[config.mk]
export PLATFORM = asap7
export DESIGN_NAME = dpi_timing_generator
export DESIGN_NICKNAME = d
export VERILOG_FILES = /design/src/rtl/dpi_timing_generator.sv
export SDC_FILE = /design/constraint.sdc
export NUM_CORES = 1
export LEC_CHECK = 0
export ABC_AREA = 1
export BUFFER_PORTS_ARGS = -buffer_cell BUFx2_ASAP7_75t_R
export CORE_ASPECT_RATIO = 0.5
export CORE_UTILIZATION = 50
export CORNER = TC
export DETAILED_ROUTE_END_ITERATION = 10
export MAX_ROUTING_LAYER = M5
export PLACE_DENSITY = 0.77
export REMOVE_ABC_BUFFERS = 1
export SYNTH_ARGS = -nofsm -noshare
export SYNTH_HDL_FRONTEND = slang
export SYNTH_SLANG_ARGS = --single-unit
[constraint.sdc]
# times in ps, capacitances in fF
create_clock -name pixelClockX6 -period 534 [get_ports pixelClockX6]
set_clock_uncertainty 20 [all_clocks]
set_input_delay 80.1 -clock pixelClockX6 [delete_from_list [all_inputs] [get_ports pixelClockX6]]
set_output_delay 80.1 -clock pixelClockX6 [all_outputs]
set_load 0.5 [all_outputs]
[src/rtl/dpi_timing_generator.sv]
// dpi_timing_generator
//   Produces the PAL-rate DPI raster: displayEnabled, active-low hSync/vSync,
//   the active-area coordinates fieldLine/fieldLineDot, field parity and
//   line/field start pulses. Everything advances on the one-in-six pixel enable.
//
// Ports
//   pixelClockX6     in   system clock, 6x pixel rate
//   reset            in   synchronous, active-high
//   pixelClockX1_en  in   pixel enable, one pixelClockX6 cycle in six
//   displayEnabled   out  high on active dots of active lines
//   hSync            out  active-low horizontal sync
//   vSync            out  active-low vertical sync (whole lines)
//   fieldLine        out  active line index, 0 outside the active lines
//   fieldLineDot     out  active dot index, 0 outside the active area
//   fieldParity      out  0 = even field, 1 = odd (one extra back-porch line)
//   lineStart        out  one-tick pulse at dot 0 of every line
//   fieldStart       out  one-tick pulse at dot 0, line 0 of every field
module dpi_timing_generator #(
  parameter int H_ACTIVE   = 720,
  parameter int H_FP       = 12,
  parameter int H_SYNC     = 64,
  parameter int H_BP       = 68,
  parameter int V_ACTIVE   = 288,
  parameter int V_FP       = 2,
  parameter int V_SYNC     = 3,
  parameter int V_BP       = 19,
  parameter int INTERLACED = 1
) (
  input  logic       pixelClockX6,
  input  logic       reset,
  input  logic       pixelClockX1_en,
  output logic       displayEnabled,
  output logic       hSync,
  output logic       vSync,
  output logic [9:0] fieldLine,
  output logic [9:0] fieldLineDot,
  output logic       fieldParity,
  output logic       lineStart,
  output logic       fieldStart
);

  localparam int H_TOTAL = H_ACTIVE + H_FP + H_SYNC + H_BP;
  localparam int V_TOTAL = V_ACTIVE + V_FP + V_SYNC + V_BP;

  localparam logic [9:0] H_LAST       = 10'(H_TOTAL - 1);
  localparam logic [9:0] V_LAST_EVEN  = 10'(V_TOTAL - 1);
  // Odd fields of an interlaced raster carry one extra back-porch line.
  localparam logic [9:0] V_LAST_ODD   = (INTERLACED != 0) ? 10'(V_TOTAL) : 10'(V_TOTAL - 1);
  localparam logic [9:0] H_ACT        = 10'(H_ACTIVE);
  localparam logic [9:0] V_ACT        = 10'(V_ACTIVE);
  localparam logic [9:0] H_SYNC_START = 10'(H_ACTIVE + H_FP);
  localparam logic [9:0] H_SYNC_END   = 10'(H_ACTIVE + H_FP + H_SYNC);
  localparam logic [9:0] V_SYNC_START = 10'(V_ACTIVE + V_FP);
  localparam logic [9:0] V_SYNC_END   = 10'(V_ACTIVE + V_FP + V_SYNC);

  logic [9:0] hPos;
  logic [9:0] vPos;
  logic       oddField;

  logic lineEnd_p0;
  logic fieldEnd_p0;
  logic activeH_p0;
  logic activeV_p0;
  logic hSyncN_p0;
  logic vSyncN_p0;

  // Stage p0: decode of the current raster position
  always_comb begin
    lineEnd_p0  = (hPos == H_LAST);
    fieldEnd_p0 = lineEnd_p0 && (vPos == (oddField ? V_LAST_ODD : V_LAST_EVEN));
    activeH_p0  = (hPos < H_ACT);
    activeV_p0  = (vPos < V_ACT);
    hSyncN_p0   = !((hPos >= H_SYNC_START) && (hPos < H_SYNC_END));
    vSyncN_p0   = !((vPos >= V_SYNC_START) && (vPos < V_SYNC_END));
  end

  // Stage p1: position counters advance and decodes are registered together
  always_ff @(posedge pixelClockX6) begin
    if (reset) begin
      hPos           <= '0;
      vPos           <= '0;
      oddField       <= 1'b0;
      displayEnabled <= 1'b0;
      hSync          <= 1'b1;
      vSync          <= 1'b1;
      fieldLine      <= '0;
      fieldLineDot   <= '0;
      fieldParity    <= 1'b0;
      lineStart      <= 1'b0;
      fieldStart     <= 1'b0;
    end else if (pixelClockX1_en) begin
      if (lineEnd_p0) begin
        hPos <= '0;
        if (fieldEnd_p0) begin
          vPos     <= '0;
          oddField <= (INTERLACED != 0) ? ~oddField : 1'b0;
        end else begin
          vPos <= vPos + 10'd1;
        end
      end else begin
        hPos <= hPos + 10'd1;
      end

      displayEnabled <= activeH_p0 && activeV_p0;
      hSync          <= hSyncN_p0;
      vSync          <= vSyncN_p0;
      fieldLineDot   <= (activeH_p0 && activeV_p0) ? hPos : '0;
      fieldLine      <= activeV_p0 ? vPos : '0;
      // Parity is registered alongside the position so it flips with fieldStart.
      fieldParity    <= oddField;
      lineStart      <= (hPos == 10'd0);
      fieldStart     <= (hPos == 10'd0) && (vPos == 10'd0);
    end
  end

endmodule

==> metrics.md, run 1 <==
| Metric | Value |
|---|---|
| Result of the run | complete, no violations |
| Maximum clock path buffer count | 2 |
| Cell leakage power | 0.0357 uW |
| Diodes inserted | 0 |
| WP buf/inv | 0 |
| Path depth of the worst reg2reg path | 7 |
| Core area | roughly 73 sq um |
| CTS resizes | 0 |
| Port bufs | 27 |
| Distinct cells, synth | 35 |
| Primary FF master, synth | DFFHQNx1 |
| Number of I/O pins | 29 |
| Worst IR Drop VDD | 2140 uV |
| Mapped Avg Cell Area | 0.122 sq um |
| Total CTS buffers | 5 |
| Ys async rst share | 0% |
| Worst R2R Start | hPos[1]$_SDFFE_PP0P_ |
| Worst setup startpoint | hPos[1]$_SDFFE_PP0P_ |
| Sinks on Clock Net | 46 |
| Slowest-stage cell, CP | DFFHQNx1 |
| Worst path top cell family by delay | simple AND/OR/NAND/NOR gates |
| H-tree levels | 2 |
| Fraction of layout cells with a size suffix above 1 | about a quarter |
| Critical Path Most Common Cell | NOR2x2 |
| Yosys Warn Count | 1 |
| Critical path capture point type | flip-flop |
| RSZ-0062 raised after global routing | false |
| Post-CTS Repair Setup Buffers | 0 |
| Max-slew violation count | 0 |
| Hold_sp | pixelClockX1_en |
| Placer Congestion | 0.565 |
| Antenna-violating nets left | 0 |
| Max_cap viols | 0 |
| Final Setup Violations | 0 |
| Hold buffers post-CTS | 0 |
| Initial Util | 52.7% |
| Detailed router's first-iteration violation count | 39 |
| Power per cell area | 4460 nW/um^2 |
| Total congestion overflow | 0 |
| CP cell instances | NOR2x2 > NAND2x2 > NOR2x2 > NAND2x2 > NOR3x2 > AO21x2 > NOR2x2 |
| Pre-CTS setup slack | 188 ps |
| HP Class | in2reg |
| Root Buffer | BUFx4 |
| Slew HR | between 50% and 60% |
| Pre-antenna DRT Iters | 4 |
| Row cnt | 22 |
| Critical Setup Path Class | reg2reg |
| CTS tree | built |
| Routed vias | 2441 |
| Number of remaining DRC errors | 0 |
| Setup ws final | 243 ps |
| Worst path max stage delay | roughly 80 ps |
| Number of global-route vias before repair | 2417 |
| Drt wl/cell | between 1.5 and 2 microns |
| Setup_tns | 0 ps |
| Chip height | 8.22 microns |
| Tmin final | approximately 290 ps |
| Post-DP HPWL | 496 microns |
| Startpoint types | flip-flop |
| Hold path cells | 2 |
| Nets@finish | 340 |
| First-pass GRT wire length | 1100 microns |
| Die width | 14.4 microns |
| Drt via density | roughly 6.4 |
| Final WL | 656 microns |
| Post-synthesis sequential area ratio | 34.7% |
| Final Hold Fails | 0 |
| Largest net degree at the start of global routing | 25 |
| CP arrival | 317 ps |
| Synthesized flop and latch total | 46 |
| Period utilization | 54.4% |
| Gr usage total | 9.28% |
| Worst-Margin Slew | 137 ps |
| Worst path required time | 560 ps |
| Area Overhead vs Synth | 7.04% |
| Synth Instances | 318 |
| Mapped Area | 38.7 sq um |
| CP Max Fanout | 6 |
| Die area | around 120 sq um |
| Crit path depth | 7 |
| CTS clk-pin slew, worst paths | 25 ps |
| Clock Latency Late Sink | 58 ps |
| Fmax | 3440 MHz |
-- Yosys cell counts (3+ instances only) --
cell type / n / area (sq um)
AND2x2: 10 / 0.875
AND3x1: 22 / 1.92
AO21x1: 19 / 1.66
AOI21x1: 19 / 2.22
BUFx2: 8 / 0.583
BUFx6f: 4 / 0.583
DFFHQNx1: 46 / 13.4
INVx1: 52 / 2.27
INVx2: 3 / 0.175
NAND2x1: 46 / 4.02
NAND2x2: 5 / 0.729
NAND3x1: 9 / 1.44
NOR2x1: 20 / 1.75
NOR2x2: 8 / 1.17
OA211x2: 3 / 0.350
OA21x2: 7 / 0.714
OAI21x1: 9 / 1.05
OR3x1: 4 / 0.350
-- registers in the layout, indices dropped and copies added, names as in the netlist --
name and cells:
displayEnabled 1, fieldLine 9, fieldLineDot 10, fieldParity 1, fieldStart 1, hPos 10
hSync 1, lineStart 1, oddField 1, vPos 10, vSync 1
-- layout by cell type (no fill, tap or decap), types with 2 or more instances in the layout --
cell / n
AND2x2: 10
AND3x1: 22
AND4x1: 2
AO21x1: 19
AOI211x1: 2
AOI21x1: 19
BUFx2: 28
BUFx4: 5
DFFHQNx1: 46
INVx1: 52
INVx2: 3
INVx3: 2
NAND2x1: 46
NAND2x2: 5
NAND3x1: 9
NOR2x1: 20
NOR2x2: 8
NOR3x2: 2
OA211x2: 3
OA21x2: 7
OAI21x1: 9
OR3x1: 4
XOR2x2: 2
-- cells by family after synthesis --
family / Yosys count / synth area share [%]
buffers and inverters: 73 / 10.8
DFF: 46 / 34.7
other: 1 / 0.113
AOI/OAI and AO/OA: 62 / 17.6
xor gates and xnor gates: 2 / 0.829
and+or+nand+nor: 134 / 36.1
-- power by group --
part,internal (uW),switching (uW)
sequential,104,1.81
clock,30.1,32.2
combinational,7.06,9.90
-- metal layers --
layer  global-route usage, %  vias up  wire [microns]
M7                         -        -               0
M3                      14.5      104             321
M4                      2.28       26              57
M5                      1.91        0              16
M1                         -     1032               -
M2                      15.9     1279             261
M6                         -        0               0
-- path summary, 6_finish.rpt --
| kind | endpoint | slack [ps] |
|---|---|---|
| max | vPos[6]$_SDFFE_PP0P_ | 243 |
| min | fieldLine[8]$_SDFFE_PP0P_ | 45 |
| min reg2reg | fieldLine[0]$_SDFFE_PP0P_ | 46 |
| max reg2reg | vPos[6]$_SDFFE_PP0P_ | 243 |
-- final cells by class --
type	instances	area (sq um)
Clock buffer	8	0.904
Fill cell	383	32.0
Inverter	57	2.60
Multi-Input combinational cell	198	21.1
Sequential cell	46	13.4
Tap cell	44	1.28
Tie cell	1	0.0437
Timing Repair Buffer	28	2.11
-- metrics by stage --
step | cells | hold WS (ps) | power (uW) | cell area [sq um] | utilization (%)
floorplan | 302 | 44.1 | 121 | 37.1 | -
global placement | 374 | 45.9 | 127 | 40.5 | 55.2
detailed placement | 374 | 45.7 | 127 | 40.5 | 55.2
CTS | 382 | 41.5 | 186 | 41.4 | 56.4
global route | 382 | 44.3 | 189 | 41.4 | 56.4
finish | 382 | 45.5 | 185 | 41.4 | 56.4
Power figures use the tool's default switching activity.
==> inputs of run 2 (changes only) <==
Clock period 534 ps to 290 ps, I/O delays scaled along.
==> metrics.md, run 2 (synthesized netlist as in run 1, its figures left out) <==
| Metric | Value |
|---|---|
| Switch share | 24.0% |
| Number of fill cells | 372 |
| Largest regs | fieldLineDot (10), hPos (10), vPos (10) |
| Slowest-stage cell, CP | DFFHQNx1 |
| Worst path required time | around 310 ps |
| Post-DP HPWL | 487 microns |
| Seq pwr share | 55.3% |
| Initial Util | 52.7% |
| Worst setup path endpoint | vPos[8]$_SDFFE_PP0P_ |
| Core area | 73.5 sq um |
| Cell leakage power | 0.0380 uW |
| WP buf/inv | 1 |
| Most frequent cells in the layout | INVx1, NAND2x1, DFFHQNx1, BUFx2, AND3x1 |
| Port bufs | 27 |
| Crit path depth | 7 |
| Power per cell area | 8250 nW/um^2 |
| Total congestion overflow | 0 |
| Fmax | 3600 MHz |
| CTS resizes | 0 |
| Final WL | 630 microns |
| Pre-antenna DRT Iters | 3 |
| Die area | 119 sq um |
| Worst path max stage delay | 76 ps |
| Pwr Total | 351 uW |
| Clock network power share | 35.3% |
| Worst setup startpoint | hPos[5]$_SDFFE_PP0P_ |
| Register area | 13.4 sq um |
| M2 Wirelength | 258 microns |
| Max_cap viols | 0 |
| Root Buffer | BUFx4 |
| Row cnt | 22 |
| Hold buffers post-CTS | 0 |
| CP cell instances | INVx3 > NOR2x1 > NAND3x2 > NOR2x2 > NAND3x1 > OAI21x1 > AOI21x1 |
| Max-slew violation count | 0 |
| Placer Congestion | approximately 0.56 |
| Number of I/O pins | 29 |
| Final Setup Violations | 0 |
| Total CTS buffers | 5 |
| Number of global-route vias before repair | 2399 |
| Diodes inserted | 0 |
| Area Overhead vs Synth | 9.91% |
| Worst-Margin Slew | 82.8 ps |
| Fraction of layout cells with a size suffix above 1 | 26.6% |
| Worst IR Drop VDD | approximately 3500 uV |
| Gr usage total | 9.08% |
| H-tree levels | 2 |
| Drt wl/cell | 1.60 microns |
| Sinks on Clock Net | 46 |
| CTS clk-pin slew, worst paths | 28 ps |
| DR WL M3 | 304 microns |
| Nets@finish | 351 |
| Critical Setup Path Class | reg2reg |
| Clock Latency Late Sink | a little under 60 ps |
| Routed vias | approximately 2500 |
| First-pass GRT wire length | 1080 microns |
| Detailed router's first-iteration violation count | 37 |
| HP Class | in2reg |
| Period utilization | between 90% and 100% |
| Worst R2R Start | hPos[5]$_SDFFE_PP0P_ |
| Die width | around 14 microns |
| Maximum clock path buffer count | 2 |
| RSZ-0062 raised after global routing | false |
| Comb pwr share | 9.4% |
| Startpoint types | flip-flop |
| Net switching power | roughly 84 uW |
| Setup_tns | 0 ps |
| Result of the run | complete, no violations |
| Slew HR | 74.1% |
| Number of remaining DRC errors | 0 |
| Antenna-violating nets left | 0 |
| Final Hold Fails | 0 |
| Worst path top cell family by delay | simple AND/OR/NAND/NOR gates |
| Tmin final | roughly 280 ps |
| CTS tree | built |
| Area of the multi-input gates | 21.1 sq um |
| CP Max Fanout | 6 |
| Int Pwr | between 200 and 300 uW |
| R2r setup slk | roughly 12 ps |
| Chip height | 8.22 microns |
| CP arrival | 302 ps |
| Finished Core Util | between 50% and 60% |
| Critical path capture point type | flip-flop |
| Capturing point of the worst reg2reg path | vPos[8]$_SDFFE_PP0P_ |
| Post-CTS Repair Setup Buffers | 0 |
| Drt via density | 6.33 |
| Top Layer Used | M5 |
| Largest net degree at the start of global routing | 36 |
| Most common cell after layout, fill and taps aside | INVx1 |
| Path depth of the worst reg2reg path | 7 |
| M4 WL | 49 microns |
## run 2: changes by cell type in the layout (fill, tap and decap cells not counted), sizes merged
cell / change
BUF: +10
INV: +1
## run 2: worst min-delay path by stage
stage	start	slack [ps]	cells past startpoint	to
CTS	pixelClockX1_en	3	3	hPos[0]$_SDFFE_PP0P_
floorplan	reset	18	1	fieldLineDot[0]$_SDFFE_PP0P_
finish	pixelClockX1_en	4	3	hPos[0]$_SDFFE_PP0P_
global route	pixelClockX1_en	4	3	hPos[0]$_SDFFE_PP0P_
global placement	fieldLineDot[2]$_SDFFE_PP0P_	46	3	fieldLineDot[2]$_SDFFE_PP0P_
detailed placement	fieldLine[2]$_SDFFE_PP0P_	46	2	fieldLine[2]$_SDFFE_PP0P_
## run 2: layout make-up
cell class	count	share of cell area, %
inverters	57	6.10
clock buffers	7	2.16
repair buffers	39	7.37
flip-flops and latches	46	31.5
tie cells	1	0.103
multi-input cells	198	49.6
clock inverters	1	0.171
well taps	44	3.02
## run 2: power groups by stage
stage	clock [uW]	sequential (uW)	combinational (uW)
floorplan	0	202	21.1
global placement	0	202	32.7
detailed placement	0	202	33.2
CTS	126	194	33.3
global route	131	194	34.8
finish	124	194	32.9
## run 2: metal layers
metal | GRT usage, % | vias to the layer above
M1 | - | 1054
M2 | 15.7 | 1300
M3 | 14.3 | 109
M4 | 2.05 | 23
M5 | 1.84 | 0
M6 | - | 0
M7 | - | -
## run 2: per-stage QoR
step                      hold WS [ps]  instances  area [sq um]  setup slack [ps]
after floorplan                   18.2        302          37.1              11.7
after CTS                         3.05        393          42.5              12.3
after detailed placement          45.6        385          41.6              13.3
after global routing              3.86        393          42.5             0.571
after global placement            45.7        385          41.6              18.2
final                             4.14        393          42.5              12.1
## run 2: worst register-to-register path: stages (launching register included)
cell	delay [ps]
DFFHQNx1	76
INVx3	25
NOR2x1	22
NAND3x2	22
NOR2x2	22
NAND3x1	27
OAI21x1	30
AOI21x1	21
==> inputs of run 3 (changes only) <==
Settings changed: GPL_TIMING_DRIVEN from default to 0.
==> metrics.md, run 3 (synthesized netlist as in run 1, its figures left out) <==
| Metric | Value |
|---|---|
| Detailed router's first-iteration violation count | 61 |
| Most frequent cells in the layout | INVx1, NAND2x1, DFFHQNx1, BUFx2, AND3x1 |
| M4 WL | between 30 and 40 microns |
| Startpoint types | flip-flop |
| Nets@finish | approximately 350 |
| Total congestion overflow | 0 |
| Pwr Total | 392 uW |
| Tmin final | 281 ps |
| Top Layer Used | M5 |
| Finished Core Util | 58.2% |
| Setup_tns | 0 ps |
| Sinks on Clock Net | 46 |
| Final Setup Violations | 0 |
| Number of fill cells | around 400 |
| Root Buffer | BUFx4 |
| Seq pwr share | 49.7% |
| Number of remaining DRC errors | 0 |
| Worst IR Drop VDD | 3740 uV |
| Gr usage total | ~8.5% |
| First-pass GRT wire length | 1010 microns |
| Int Pwr | 305 uW |
| Most common cell after layout, fill and taps aside | INVx1 |
| Slowest-stage cell, CP | DFFHQNx1 |
| Largest regs | fieldLineDot (10), hPos (10), vPos (10) |
| Result of the run | complete, no violations |
| Number of global-route vias before repair | 2375 |
| Comb pwr share | between 7 and 8% |
| Clock Latency Late Sink | 58 ps |
| CP Max Fanout | 6 |
| Number of I/O pins | 29 |
| Die width | 14.4 microns |
| Net switching power | 86.3 uW |
| Final Hold Fails | 0 |
| CTS tree | built |
| Fraction of layout cells with a size suffix above 1 | 27.7% |
| Fmax | ~3600 MHz |
| M2 Wirelength | 261 microns |
| Switch share | between 20% and 30% |
| Routed vias | between 2000 and 2500 |
| Period utilization | ~97% |
| Clock network power share | 42.5% |
| Worst path max stage delay | around 85 ps |
| Placer Congestion | 0.556 |
| Worst path required time | 317 ps |
| Critical Setup Path Class | reg2reg |
| Diodes inserted | 0 |
| DR WL M3 | 299 microns |
| Worst-Margin Slew | 169 ps |
| Critical path capture point type | flip-flop |
| Cell leakage power | 0.0386 uW |
| Total CTS buffers | 5 |
| Die area | 119 sq um |
| Post-DP HPWL | roughly 460 microns |
| CTS clk-pin slew, worst paths | 28 ps |
| Final WL | 616 microns |
| Core area | roughly 73 sq um |
| Largest net degree at the start of global routing | 36 |
| RSZ-0062 raised after global routing | false |
| Slew HR | between 40% and 50% |
| Row cnt | 22 |
| Port bufs | 27 |
| Power per cell area | 9170 nW/um^2 |
| Max-slew violation count | 0 |
| Initial Util | 52.7% |
| Critical Path Most Common Cell | NOR2x2 |
| Drt wl/cell | 1.58 microns |
| Pre-antenna DRT Iters | 3 |
| Maximum clock path buffer count | 2 |
| Hold buffers post-CTS | 0 |
| CP cell instances | NAND3x1 > NOR2x2 > NAND2x2 > NOR3x2 > AO21x2 > NOR2x2 |
| CP arrival | 308 ps |
| Area Overhead vs Synth | 10.4% |
| Chip height | about 8.2 microns |
| Antenna-violating nets left | 0 |
| Max_cap viols | 0 |
| HP Class | in2reg |
| H-tree levels | 2 |
| Drt via density | 6.36 |
[run 3: cell count changes in the layout (fill, tap and decap cells not counted)]
| cell | before | now |
|---|---|---|
| BUFx10 | 2 | 0 |
| BUFx24 | 0 | 2 |
| BUFx3 | 10 | 9 |
| BUFx6f | 2 | 0 |
| DFFHQNx1 | 46 | 41 |
| DFFHQNx2 | 0 | 5 |
| INVx1 | 52 | 51 |
| INVx2 | 3 | 4 |
[run 3: area by class of cell]
cell class                 count  area [sq um]  area share (%)
timing repair buffer          36          2.76            6.45
multi-input combinational    198          21.1            49.4
clock buffer                   7          1.39            3.24
tap                           44          1.28            3.00
tie                            1        0.0437           0.102
inverter                      57          2.61            6.11
clock inverter                 1        0.0729           0.171
sequential                    46          13.5            31.6
[run 3: path summary, 6_finish.rpt]
| check | slack, ps | from | depth (start not counted) | endpoint |
|---|---|---|---|---|
| max | 9 | hPos[7]$_SDFFE_PP0P_ | 6 | vPos[6]$_SDFFE_PP0P_ |
| min | 6 | pixelClockX1_en | 2 | fieldLine[8]$_SDFFE_PP0P_ |
| max reg2reg | 9 | hPos[7]$_SDFFE_PP0P_ | 6 | vPos[6]$_SDFFE_PP0P_ |
| min reg2reg | 45 | fieldLineDot[9]$_SDFFE_PP0P_ | 3 | fieldLineDot[9]$_SDFFE_PP0P_ |
[run 3: metal layers]
metal	GRT usage [%]	up-vias
M1	-	1048
M2	14.5	1298
M3	13.4	105
M4	1.82	28
M5	1.99	0
M6	-	0
M7	-	-
[run 3: repair_timing]
item / CTS / global route
setup endpoints to repair: 13 / 7
pin swaps: 0 / 5
gates resized for setup: 3 / 3
setup buffers: 0 / 9
[run 3: stage by stage]
stage | setup WS (ps) | hold slack, ps | instance area, sq um | cells
global placement | -86.4 | 45.8 | 40.4 | 373
floorplan | 11.7 | 18.2 | 37.1 | 302
CTS | 0.0981 | 5.44 | 41.9 | 381
global route | 0.256 | 7.30 | 42.7 | 390
detailed placement | -90.2 | 46.2 | 40.4 | 373
finish | 8.76 | 6.10 | 42.7 | 390
[run 3: worst max-delay path: cells and delay by family, from the launching register on]
kind	cells	cell delay [ps]
and+or+nand+nor	5	129
DFF	1	85
AOI/OAI and AO/OA	1	33
[run 3: power groups by stage]
stage	clock network [uW]	registers, uW	logic [uW]
6_report	166	195	30.7
5_1_grt	174	195	32.5
4_1_cts	169	195	31.1
3_5_place_dp	0	203	31.4
3_3_place_gp	0	202	31.1
2_1_floorplan	0	202	21.1
